`src/rtl/set_ctrl.sv`:
```
// Clock/calendar set controller: debounces the mode/up/down buttons, walks the
// edited item, and issues single-cycle up/down pulses with hold-to-repeat and blink.

module set_ctrl_debounce #(
  parameter int DEBOUNCE_CYC = 20
) (
  input  logic clk_1kHz,
  input  logic rst_n,
  input  logic vld_i,
  input  logic btn_i,
  output logic lvl_o
);
  localparam int CW = (DEBOUNCE_CYC < 2) ? 1 : $clog2(DEBOUNCE_CYC + 1);

  logic [1:0]    sync_q;
  logic          db_q;
  logic          armed_q;
  logic [CW-1:0] cnt_q;

  always_ff @(posedge clk_1kHz or negedge rst_n) begin
    if (!rst_n) begin
      sync_q  <= '0;
      db_q    <= 1'b0;
      armed_q <= 1'b0;
      cnt_q   <= '0;
    end else begin
      sync_q <= {sync_q[0], btn_i};
      if (sync_q[1] == db_q) begin
        cnt_q <= '0;
      end else if (cnt_q == CW'(DEBOUNCE_CYC - 1)) begin
        db_q  <= sync_q[1];
        cnt_q <= '0;
      end else begin
        cnt_q <= cnt_q + 1'b1;
      end
      // A button held through reset stays masked until it is seen fully released.
      if (vld_i && !sync_q[1] && !db_q) armed_q <= 1'b1;
    end
  end

  assign lvl_o = db_q & armed_q;
endmodule

module set_ctrl #(
  parameter int DEBOUNCE_CYC = 20,
  parameter int HOLD_CYC     = 500,
  parameter int REPEAT_CYC   = 100,
  parameter int TIMEOUT_CYC  = 30000,
  parameter int BLINK_CYC    = 250
) (
  input  logic       clk_1kHz,
  input  logic       rst_n,
  input  logic       btn_mode,
  input  logic       btn_up,
  input  logic       btn_down,
  output logic [2:0] select_item,
  output logic       up,
  output logic       down,
  output logic       blink
);
  localparam int NUM_BTN = 3;
  localparam int B_MODE  = 0;
  localparam int B_UP    = 1;
  localparam int B_DN    = 2;
  localparam int HMAX    = (HOLD_CYC > REPEAT_CYC) ? HOLD_CYC : REPEAT_CYC;
  localparam int HW      = $clog2(HMAX + 1);
  localparam int IW      = $clog2(TIMEOUT_CYC + 1);
  localparam int BW      = $clog2(BLINK_CYC + 1);

  typedef enum logic [2:0] {
    S_RUN  = 3'd0,
    S_MIN  = 3'd1,
    S_HOUR = 3'd2,
    S_DAY  = 3'd3,
    S_MON  = 3'd4,
    S_YEAR = 3'd5
  } item_e;

  item_e               sel_q;
  logic                up_q, down_q, blink_q, rep_q;
  logic [HW-1:0]       hold_cnt_q;
  logic [IW-1:0]       idle_q;
  logic [BW-1:0]       blink_cnt_q;
  logic [1:0]          vld_pipe_q;
  logic [NUM_BTN-1:0]  btn_raw, lvl, lvl_prev_q, rise;

  // Synchronizer contents are meaningful once two edges have passed since reset.
  always_ff @(posedge clk_1kHz or negedge rst_n) begin
    if (!rst_n) vld_pipe_q <= '0;
    else        vld_pipe_q <= {vld_pipe_q[0], 1'b1};
  end

  assign btn_raw = {btn_down, btn_up, btn_mode};

  for (genvar g = 0; g < NUM_BTN; g++) begin : g_btn
    set_ctrl_debounce #(.DEBOUNCE_CYC(DEBOUNCE_CYC)) u_db (
      .clk_1kHz (clk_1kHz),
      .rst_n    (rst_n),
      .vld_i    (vld_pipe_q[1]),
      .btn_i    (btn_raw[g]),
      .lvl_o    (lvl[g])
    );
  end

  assign rise = lvl & ~lvl_prev_q;

  logic edit, mode_rise, up_alone, dn_alone, hold_hit, act, timeout;
  logic fire_up_d, fire_dn_d, sel_chg, next_edit;

  always_comb begin
    edit      = (sel_q != S_RUN);
    mode_rise = rise[B_MODE];
    up_alone  = lvl[B_UP] & ~lvl[B_DN];
    dn_alone  = lvl[B_DN] & ~lvl[B_UP];
    hold_hit  = rep_q ? (hold_cnt_q == HW'(REPEAT_CYC - 1))
                      : (hold_cnt_q == HW'(HOLD_CYC - 1));
    // Mode advance outranks any up/down pulse in the same cycle.
    fire_up_d = edit & ~mode_rise & up_alone & (rise[B_UP] | hold_hit);
    fire_dn_d = edit & ~mode_rise & dn_alone & (rise[B_DN] | hold_hit);
    act       = (|rise) | lvl[B_UP] | lvl[B_DN];
    timeout   = edit & ~act & (idle_q == IW'(TIMEOUT_CYC - 1));
    sel_chg   = mode_rise | timeout;
    next_edit = mode_rise & (sel_q != S_YEAR);
  end

  always_ff @(posedge clk_1kHz or negedge rst_n) begin
    if (!rst_n) begin
      sel_q       <= S_RUN;
      up_q        <= 1'b0;
      down_q      <= 1'b0;
      blink_q     <= 1'b0;
      rep_q       <= 1'b0;
      hold_cnt_q  <= '0;
      idle_q      <= '0;
      blink_cnt_q <= '0;
      lvl_prev_q  <= '0;
    end else begin
      lvl_prev_q <= lvl;
      up_q       <= fire_up_d;
      down_q     <= fire_dn_d;

      if (mode_rise)    sel_q <= (sel_q == S_YEAR) ? S_RUN : item_e'(sel_q + 3'd1);
      else if (timeout) sel_q <= S_RUN;

      // Hold/repeat timer only runs while exactly one of up/down is held.
      if (!edit || sel_chg || !(up_alone || dn_alone)) begin
        hold_cnt_q <= '0;
        rep_q      <= 1'b0;
      end else if (fire_up_d || fire_dn_d) begin
        hold_cnt_q <= '0;
        rep_q      <= ~(rise[B_UP] | rise[B_DN]);
      end else begin
        hold_cnt_q <= hold_cnt_q + 1'b1;
      end

      if (!edit || act || timeout) idle_q <= '0;
      else                         idle_q <= idle_q + 1'b1;

      if (sel_chg) begin
        blink_q     <= next_edit;
        blink_cnt_q <= '0;
      end else if (!edit) begin
        blink_q     <= 1'b0;
        blink_cnt_q <= '0;
      end else if (fire_up_d || fire_dn_d) begin
        blink_q     <= 1'b1;
        blink_cnt_q <= '0;
      end else if (blink_cnt_q == BW'(BLINK_CYC - 1)) begin
        blink_q     <= ~blink_q;
        blink_cnt_q <= '0;
      end else begin
        blink_cnt_q <= blink_cnt_q + 1'b1;
      end
    end
  end

  assign select_item = sel_q;
  assign up          = up_q;
  assign down        = down_q;
  assign blink       = blink_q;
endmodule

```
`config.mk`:
```
export PLATFORM = ihp-sg13g2
export DESIGN_NAME = set_ctrl
export DESIGN_NICKNAME = d
export VERILOG_FILES = /design/src/rtl/set_ctrl.sv
export SDC_FILE = /design/constraint.sdc
export NUM_CORES = 1
export LEC_CHECK = 0
export BUFFER_PORTS_ARGS = -buffer_cell sg13g2_buf_4
export CAP_MARGIN = 10
export CORE_ASPECT_RATIO = 0.7
export CORE_MARGIN = 25
export CORE_UTILIZATION = 40
export CTS_CLUSTER_SIZE = 4
export DETAILED_ROUTE_END_ITERATION = 7
export PLACE_DENSITY = 0.62
export SETUP_SLACK_MARGIN = 0.5
export SLEW_MARGIN = 20
export SYNTH_ARGS = -nofsm -noshare
export SYNTH_HDL_FRONTEND = slang
export SYNTH_SLANG_ARGS = --single-unit
```
`constraint.sdc`:
```
create_clock -name clk_1kHz -period 1.4 [get_ports clk_1kHz]
set_clock_uncertainty 0.2 [all_clocks]
set_input_delay 0.07 -clock clk_1kHz [delete_from_list [all_inputs] [get_ports clk_1kHz]]
set_output_delay 0.07 -clock clk_1kHz [all_outputs]
set_load 0.01 [all_outputs]
```
==> results of run 1 <==
==> synthesized netlist by cell type <==
cell type and number:
nor3_1 5, xor2_1 17, and2_1 8, nand2_1 21
or2_2 1, nor4_1 6, nor2_1 59, nand3_1 12
nand4_1 8, nor2b_1 6, and4_1 2, a22oi_1 2
a21o_1 4, o21ai_1 15, nand3b_1 2, dfrbpq_1 71
and3_1 2, inv_1 10, mux2_1 4, nand2b_1 7
a21oi_1 10, buf_1 1, xnor2_1 21, tiehi 1
nand2_2 1
==> logic make-up after synthesis <==
logic type      count (synthesis)  synth area share (%)
simple gates                  140                  20.9
other cells                     1                 0.128
buf+inv                        11                  1.09
flops                          71                  61.6
xor+xnor                       38                  9.76
mux                             4                  1.28
compound gates                 31                  5.30
==> metrics by stage <==
step | total power, W | hold WS [ps]
floorplan | 0.00282 | -97.8
global placement | 0.00287 | -38.1
detailed placement | 0.00287 | -37.9
CTS | 0.00540 | 4.27
global route | 0.00552 | 6.09
finish | 0.00536 | -1.36
==> registers in the layout (all words and copies together), names as in the netlist <==
signal	cells
down	1
rep_q	1
g_btn.u_db.db_q	3
select_item	3
blink_cnt_q	8
idle_q	15
g_btn.u_db.sync_q	6
hold_cnt_q	9
lvl_prev_q	3
g_btn.u_db.armed_q	3
vld_pipe_q	2
up	1
g_btn.u_db.cnt_q	15
blink	1
==> path summary, 6_finish.rpt <==
| kind | startpoint | to | slack, ps | cells past startpoint |
|---|---|---|---|---|
| hold / removal | rst_n | idle_q[1]$_DFF_PN0_ | -1 | 2 |
| max in group asynchronous | rst_n | blink_cnt_q[4]$_DFF_PN0_ | 570 | 4 |
| setup / recovery | select_item[2]$_DFFE_PN0P_ | blink$_DFFE_PN0P_ | 60 | 7 |
| hold reg to reg | g_btn[1].u_db.cnt_q[0]$_DFF_PN0_ | g_btn[1].u_db.cnt_q[0]$_DFF_PN0_ | 80 | 1 |
| setup reg to reg | select_item[2]$_DFFE_PN0P_ | blink$_DFFE_PN0P_ | 60 | 7 |
| min in group clk_1kHz | btn_up | g_btn[1].u_db.sync_q[0]$_DFF_PN0_ | 40 | 2 |
==> layer usage <==
layer   vias up  share of wire, %  wire length [µm]  global-route usage (%)
Metal1     1282                 -                 -                       -
Metal3       20                46              3920                    7.65
Metal2     1004                53              4550                    9.91
Metal5        -                 0                 0                       0
Metal4        0              0.83                71                       0
==> repair_timing <==
item | in CTS | in global routing
setup buffers | 26 | 17
hold buffers | 8 | 0
resized for setup | 45 | 38
endpoints found under the setup margin | 52 | 107
pin swaps | 24 | 29
endpoints found under the hold margin | 14 | 0
==> final cells by class <==
type                       instances  area [µm²]
multi-input combinational        213        2320
fill                             667        5650
timing repair buffer              91         978
sequential                        71        3530
inverter                          10        59.9
clock buffer                      22         786
clock inverter                     9        49.0
tie                                1        7.26
==> power by group <==
part	internal, W	total [W]	switching (W)
logic	0.0000455	0.0000965	0.0000510
registers	0.00277	0.00278	0.0000163
clock network	0.00177	0.00248	0.000716
==> worst reg2reg max path, stage by stage, from the launching register on <==
cell and delay [ps]:
dfrbpq_2 190, or2_2 140, o21ai_1 160, nor2_1 90
a22oi_1 140, buf_2 130, nand4_1 90, and3_1 100
==> results.yml, run 1 <==
route:
  routed_wl_um: 8540
  drc: 0
  vias_per_cell: 5.53
  final_antenna_net_count: 0
  firstDrtPassIters: 4
  drtIter0Drc: 104
  wl_per_cell_um: 20.5
  vias: 2306
synthesis:
  ys_types: 25
  syn_nets: 301
  synth_area_per_cell_um2: 19.1
  netlist.area_leader.share_pct: 61.6
  yosys_warnings: 1
  ys_ff_latch: 71
  yosysTopAreaCell: "dfrbpq_1"
  ys_seq_area_share_pct: 61.6
  syn_area_um2: 5650
  synthCells: 296
  yosys-top-cells-area: "dfrbpq_1, nor2_1, xnor2_1"
worst_setup_path:
  crit_path_max_fanout: 3
  worstPathArrival_ps: 1320
  crit_path_end_kind: "flop"
  slowest_delay_ps: 190
  critical_path_class: "reg2reg"
  path_cells: "or2_2 -> o21ai_1 -> nor2_1 -> a22oi_1 -> buf_2 -> nand4_1 -> and3_1"
  start_kind: "flop"
  slowest_stage: "dfrbpq_2"
  worst_ep_required_time_ps: 1380
  crit_family: "simple AND/OR/NAND/NOR gates"
  cp_num_buf_inv: 1
clock_tree:
  cts_inserted_buffers: 17
  cts_tree: "done"
  clk_transition_reported_paths_ps: 30
  htreeDepth: 4
  cts_sinks: 71
  clockBufferDepth: 2
  clkLatencyLatePin_ps: 300
  cts_root_buf: "buf_8"
die:
  rows: 25
  dieArea_um2: 28700
  io_pins: 11
  start_util_pct: 42.2
  die_w_um: 192
  num_tap_cells: 0
  die_y_um: 149
  core-area_um2: 13400
final_layout:
  design_area_um2: 7730
  fin_cells: 417
  mostFrequentLayoutCells: "buf_1, dfrbpq_1, nor2_1"
  post-route-util_pct: 57.7
  syn2layout_area_growth_pct: 36.8
  nNetsFinal: 410
  layout_commonest_cell: "buf_1"
  post_route_cells_drive_above_1_share_pct: 30.5
  antenna_cells: 0
global_routing:
  groute.usage.overall_pct: 4.33
  grt_pass1_wl_um: 14200
  overflow: 0
  antenna_found_initial: 0
  grt_pass1_vias: 2372
  grt_max_degree: 17
run_status:
  outcome: "finished with violations"
  violations: "hold timing, fanout limit"
timing:
  min_period_ps: 1340
  grt_setup_unrepaired: "yes"
  slew_headroom_pct: 91.2
  hold_violations: 3
  slew_viol_final: 0
  max_clock_freq_mhz: 744
  fin_crit_sh_pct: 96.0
  drv_fanout: 1
  final-setup-viol-count: 0
  fin_ws_ps: 56.4
  hold-worst-slack_ps: -1.36
  tns_ps: 0
  worstMarginPinSlew_ps: 221
placed_design:
  dpl.cell_count: 335
  hpwl_um: 5500
  place_ws_ps: -2.52
  io_buffers: 10
  gp_congestion: 0.471
  placed_area_um2: 6100
pwr:
  leakage_nw: 416
  powerDensity_nw_per_um2: 694
  peakVddDrop_uv: 4920
job:
  maxCapViolCount: 0
hold_path:
  min_path_type: "in2async"
Power figures use the tool's default switching activity.
==> inputs of run 2 (changes only) <==
--- a/config.mk
+++ b/config.mk
@@ -9,10 +9,11 @@
 export CAP_MARGIN = 10
 export CORE_ASPECT_RATIO = 0.7
 export CORE_MARGIN = 25
-export CORE_UTILIZATION = 40
+export CORE_UTILIZATION = 55
+export CTS_BUF_LIST = sg13g2_buf_4
 export CTS_CLUSTER_SIZE = 4
 export DETAILED_ROUTE_END_ITERATION = 7
-export PLACE_DENSITY = 0.62
+export PLACE_DENSITY = 0.81
 export SETUP_SLACK_MARGIN = 0.5
 export SLEW_MARGIN = 20
 export SYNTH_ARGS = -nofsm -noshare
==> run 2 against run 1 <==
  * The flow finishes with violations (fanout limit, setup timing)
  * Worst hold slack better by 1.9 ps
  * Critical path depth rose by 1
  * Clock power decreased by 61%
  * Global-route usage increased by 1.1 points
  * Utilization grew 17 points
  * Design area fell by 2.8%
  * Via count rose by 9.2%
  * Power is 28% lower
  * Sequential share of layout area up 1.3 points
  * Cell count increased by 4.3%
  * Critical endpoint unchanged
  * Largest cell class unchanged
==> results.yml, run 2 (same netlist as run 1, synthesis figures left out) <==
timing:
  fin_crit_sh_pct: 106
  slew_headroom_pct: 89.9
  hold-worst-slack_ps: 0.512
  min_period_ps: 1490
  final-setup-viol-count: 19
  max_clock_freq_mhz: 673
  grt_setup_unrepaired: "yes"
  slew_viol_final: 0
  worstMarginPinSlew_ps: 254
  drv_fanout: 1
  fin_ws_ps: -86.5
  hold_violations: 0
final_layout:
  syn2layout_area_growth_pct: 33.0
  nNetsFinal: 427
  post-route-util_pct: 75.0
  design_area_um2: 7510
  antenna_cells: 0
  mostFrequentLayoutCells: "buf_1, dfrbpq_1, nor2_2"
  post_route_cells_drive_above_1_share_pct: 34.0
  top_regs: "g_btn.u_db.cnt_q: 15 flops, idle_q: 15 flops, hold_cnt_q: 9 flops"
  layout_commonest_cell: "buf_1"
route:
  drc: 0
  vias_per_cell: 5.79
  routed_wl_um: 9540
  firstDrtPassIters: 5
  final_antenna_net_count: 0
  drtIter0Drc: 89
  vias: 2519
  wl_per_cell_um: 21.9
die:
  die_y_um: 135
  core-area_um2: 10000
  io_pins: 11
  start_util_pct: 56.4
  dieArea_um2: 23100
  rows: 22
  die_w_um: 171
  num_tap_cells: 0
clock_tree:
  clkLatencyLatePin_ps: 290
  cts_inserted_buffers: 17
  htreeDepth: 4
  clk_transition_reported_paths_ps: 40
  cts_sinks: 71
  cts_tree: "done"
  cts_root_buf: "buf_4"
  clockBufferDepth: 2
worst_setup_path:
  crit_path_max_fanout: 3
  worstPathArrival_ps: 1450
  start_kind: "flop"
  crit_path_end_kind: "flop"
  worst_ep_required_time_ps: 1370
  critical_path_class: "reg2reg"
hold_path:
  min_path_type: "reg2reg"
pwr:
  leakage_nw: 218
  power_w: 0.00386
  peakVddDrop_uv: 6910
  powerDensity_nw_per_um2: 514
global_routing:
  grt_max_degree: 17
  grt_pass1_vias: 2453
  grt_pass1_wl_um: 14100
  antenna_found_initial: 0
  groute.usage.overall_pct: 5.44
  overflow: 0
placed_design:
  placed_area_um2: 6080
  io_buffers: 10
  gp_congestion: 0.465
  hpwl_um: 5440
run_status:
  outcome: "finished with violations"
  violations: "fanout limit, setup timing"
job:
  maxCapViolCount: 0
## run 2: changes by cell type in the layout (fill, tap and decap cells not counted), sizes merged
cell  previous run  this run
inv             19        25
buf            105       117
## run 2: per-layer routing
layer | up-vias | global-route usage (%) | wire, µm
Metal1 | 1313 | - | -
Metal2 | 1142 | 14.0 | 5460
Metal3 | 64 | 8.36 | 3780
Metal4 | 0 | 0.0996 | 304
Metal5 | - | 0 | 0
## run 2: worst max-delay path: stages (launching register included)
cell and delay, ps:
dfrbpq_2 190, and2_2 120, nand4_1 150, buf_1 120, o21ai_1 150, a22oi_1 160
buf_2 130, nand4_1 40, and3_1 120
## run 2: cell type report
cell class / instances / area (µm²)
clock buffer: 17 / 247
clock inverter: 15 / 81.6
fill: 382 / 2510
inverter: 10 / 56.2
multi-input combinational: 213 / 2370
sequential: 71 / 3530
tie: 1 / 7.26
timing repair buffer: 108 / 1220
## run 2: stage by stage
| step | setup WS [ps] | cells | setup TNS, ps |
|---|---|---|---|
| final | -86.5 | 435 | -763 |
| after global routing | -147 | 435 | -2350 |
| after CTS | 67.7 | 412 | 0 |
| after detailed placement | -33.0 | 333 | -33.0 |
| after global placement | 46.0 | 333 | 0 |
| after floorplan | 20.3 | 296 | 0 |
## run 2: timing repair
item	in CTS	in global routing
pin swaps	19	36
gates resized for setup	52	64
setup endpoints to repair	52	104
endpoints found under the hold margin	23	0
hold buffers	8	0
setup buffers	39	23
## run 2: final timing paths
| check | slack, ps | start | to | cells after the start |
|---|---|---|---|---|
| worst max-delay path | -90 | hold_cnt_q[0]$_DFF_PN0_ | blink$_DFFE_PN0P_ | 8 |
| worst min-delay path | 0.5 | g_btn[2].u_db.sync_q[0]$_DFF_PN0_ | g_btn[2].u_db.sync_q[1]$_DFF_PN0_ | 0 |
| worst max register to register | -90 | hold_cnt_q[0]$_DFF_PN0_ | blink$_DFFE_PN0P_ | 8 |
| worst min register to register | 0.5 | g_btn[2].u_db.sync_q[0]$_DFF_PN0_ | g_btn[2].u_db.sync_q[1]$_DFF_PN0_ | 0 |
| max in group asynchronous | 530 | rst_n | up$_DFF_PN0_ | 4 |
| min in group asynchronous | 40 | rst_n | g_btn[0].u_db.cnt_q[2]$_DFF_PN0_ | 2 |
## run 2: power by group
part	total, W	internal, W	switching, W
clock	0.000965	0.000474	0.000491
combinational	0.000119	0.0000626	0.0000560
sequential	0.00278	0.00276	0.0000176
total	0.00386	0.00329	0.000565
==> inputs of run 3 (changes only) <==
--- a/config.mk
+++ b/config.mk
@@ -9,7 +9,7 @@
 export CAP_MARGIN = 10
 export CORE_ASPECT_RATIO = 0.7
 export CORE_MARGIN = 25
-export CORE_UTILIZATION = 55
+export CORE_UTILIZATION = 56
 export CTS_BUF_LIST = sg13g2_buf_4
 export CTS_CLUSTER_SIZE = 4
 export DETAILED_ROUTE_END_ITERATION = 7
@@ -18,4 +18,5 @@
 export SLEW_MARGIN = 20
 export SYNTH_ARGS = -nofsm -noshare
 export SYNTH_HDL_FRONTEND = slang
+export SYNTH_HIERARCHICAL = 1
 export SYNTH_SLANG_ARGS = --single-unit
==> run 3 against run 2 <==
  * First-iteration DRC count is 75% higher
  * The run still ends with fanout limit, setup timing unresolved
  * Wire length is 9.8% higher
  * Largest power group unchanged
  * Largest cell class unchanged
  * Combinational power is 8% lower
  * Highest routed layer unchanged
  * Critical path depth unchanged
==> results.yml, run 3 <==
run_status:
  outcome: "finished with violations"
  violations: "fanout limit, setup timing"
synthesis:
  yosys-top-cells-area: "dfrbpq_1, nor2_1, xnor2_1"
  synth_common_cells: "dfrbpq_1, nor2_1, xnor2_1, nand2b_1, xor2_1"
  synthCells: 318
  synth_area_per_cell_um2: 19.1
  ys_ff_latch: 71
  yosysMostFrequentCell: "dfrbpq_1"
  yosysTopAreaCell: "dfrbpq_1"
  ys_seq_area_share_pct: 57.3
  netlist.area_leader.share_pct: 57.3
  syn_nets: 323
  ys.flop_type: "dfrbpq_1"
  syn_area_um2: 6070
  ys_types: 34
  yosys_warnings: 6
final_layout:
  syn2layout_area_growth_pct: 26.4
  layout_commonest_cell: "buf_1"
  nNetsFinal: 447
  antenna_cells: 0
  post_route_cells_drive_above_1_share_pct: 32.7
  mostFrequentLayoutCells: "buf_1, dfrbpq_1, dfrbpq_2"
  top_regs: "g_btn.u_db/cnt_q: 15 flops, idle_q: 15 flops, hold_cnt_q: 9 flops"
die:
  num_tap_cells: 0
  start_util_pct: 58.9
  dieArea_um2: 23900
  core-area_um2: 10300
  die_y_um: 137
  die_w_um: 174
  io_pins: 11
  rows: 22
timing:
  slew_headroom_pct: 90.8
  fin_crit_sh_pct: 104
  final-setup-viol-count: 31
  grt_setup_unrepaired: "yes"
  hold_violations: 0
  drv_fanout: 1
  tns_ps: -377
  slew_viol_final: 0
  worstMarginPinSlew_ps: 229
  fin_ws_ps: -55.6
  max_clock_freq_mhz: 687
  min_period_ps: 1460
worst_setup_path:
  crit_path_max_fanout: 3
  start_kind: "flop"
  r2r_cells: 8
  timing.rr.start: "hold_cnt_q[6]$_DFF_PN0_"
  r2r_setup_slack_ps: -60
  slowest_delay_ps: 190
  crit_path_end_kind: "flop"
  worstPathArrival_ps: 1430
  worst_ep_required_time_ps: 1370
  slowest_stage: "dfrbpq_2"
  timing.rr.end: "hold_cnt_q[0]$_DFF_PN0_"
  critical_path_class: "reg2reg"
  path_cells: "and2_2 -> nand4_1 -> o21ai_1 -> a22oi_1 -> buf_1 -> buf_1 -> buf_1 -> and3_1"
  crit_top_cell: "buf_1"
clock_tree:
  htreeDepth: 4
  cts_tree: "done"
  cts_inserted_buffers: 17
  clk_transition_reported_paths_ps: 40
  cts_sinks: 71
  clockBufferDepth: 2
  cts_root_buf: "buf_4"
  clkLatencyLatePin_ps: 280
route:
  wl_per_cell_um: 23.3
  drc: 0
  vias_per_cell: 5.94
  final_antenna_net_count: 0
  drtIter0Drc: 156
  firstDrtPassIters: 4
  routed_wl_um: 10500
  vias: 2665
placed_design:
  gp_congestion: 0.491
  place_ws_ps: 13.7
  hpwl_um: 6030
  io_buffers: 10
hold_path:
  min_path_type: "in2async"
pwr:
  power_w: 0.00382
  leakage_nw: 223
  powerDensity_nw_per_um2: 498
  peakVddDrop_uv: 4800
global_routing:
  overflow: 0
  grt_max_degree: 17
  groute.usage.overall_pct: 5.52
  grt_pass1_vias: 2668
  antenna_found_initial: 0
  grt_pass1_wl_um: 15500
job:
  maxCapViolCount: 0
==> run 3: worst max path at each step <==
stage	startpoint	endpoint	slack [ps]	cells after the start
floorplan	g_btn[0].u_db/db_q$_DFFE_PN0P_	hold_cnt_q[7]$_DFF_PN0_	-3	9
global placement	idle_q[3]$_DFF_PN0_	select_item[2]$_DFFE_PN0P_	40	6
detailed placement	g_btn[0].u_db/db_q$_DFFE_PN0P_	idle_q[4]$_DFF_PN0_	10	8
CTS	idle_q[3]$_DFF_PN0_	select_item[1]$_DFFE_PN0P_	80	6
global route	hold_cnt_q[6]$_DFF_PN0_	hold_cnt_q[0]$_DFF_PN0_	-100	8
finish	hold_cnt_q[6]$_DFF_PN0_	hold_cnt_q[0]$_DFF_PN0_	-60	8
==> run 3: power by group <==
part / switching [W] / internal [W]
logic: 0.0000541 / 0.0000553
registers: 0.0000225 / 0.00276
clock network: 0.000471 / 0.000461
==> run 3: layout make-up <==
cell class	count	area [µm²]
Clock buffer	17	247
Clock inverter	9	49.0
Fill cell	398	2630
Inverter	11	61.7
Multi-Input combinational cell	229	2620
Sequential cell	71	3540
Tie cell	1	7.26
Timing Repair Buffer	111	1150
==> run 3: stage by stage <==
stage / cells / area, µm² / hold slack, ps / util [%]
after floorplan: 318 / 6110 / -97.8 / -
after global placement: 357 / 6420 / -37.3 / 62.3
after detailed placement: 357 / 6420 / -37.9 / 62.3
after CTS: 425 / 7240 / 7.82 / 70.3
after global routing: 449 / 7670 / -1.05 / 74.5
final: 449 / 7670 / 18.9 / 74.5
==> run 3: routing by layer <==
layer | part of all wire (%) | global-route usage, % | vias to the layer above | wire (µm)
Metal5 | 0 | 0 | - | 0
Metal4 | 2.4 | 0 | 0 | 250
Metal3 | 41 | 8.95 | 50 | 4310
Metal2 | 56 | 13.6 | 1220 | 5920
Metal1 | - | - | 1395 | -
==> run 3: what timing repair did <==
item	4_1_cts	5_1_grt
endpoints found under the setup margin	59	101
endpoints found under the hold margin	13	0
gates resized for setup	45	64
setup buffers	33	24
hold buffers	9	0
pin swaps	22	24
==> run 3: cells by family after synthesis <==
kind of cell	synth area share, %
AND/OR/NAND/NOR	25.1
buffers and inverters	2.21
multiplexers	1.29
other	0.120
XOR/XNOR	9.09
flip-flops	57.3
AO/OA/AOI/OAI	4.84
==> run 3: worst max-delay path, delay by kind of cell, from the launching register on <==
family                 cells  cell delay [ps]
AOI/OAI and AO/OA          2              350
and+or+nand+nor            3              360
buffers and inverters      3              250
DFF                        1              190
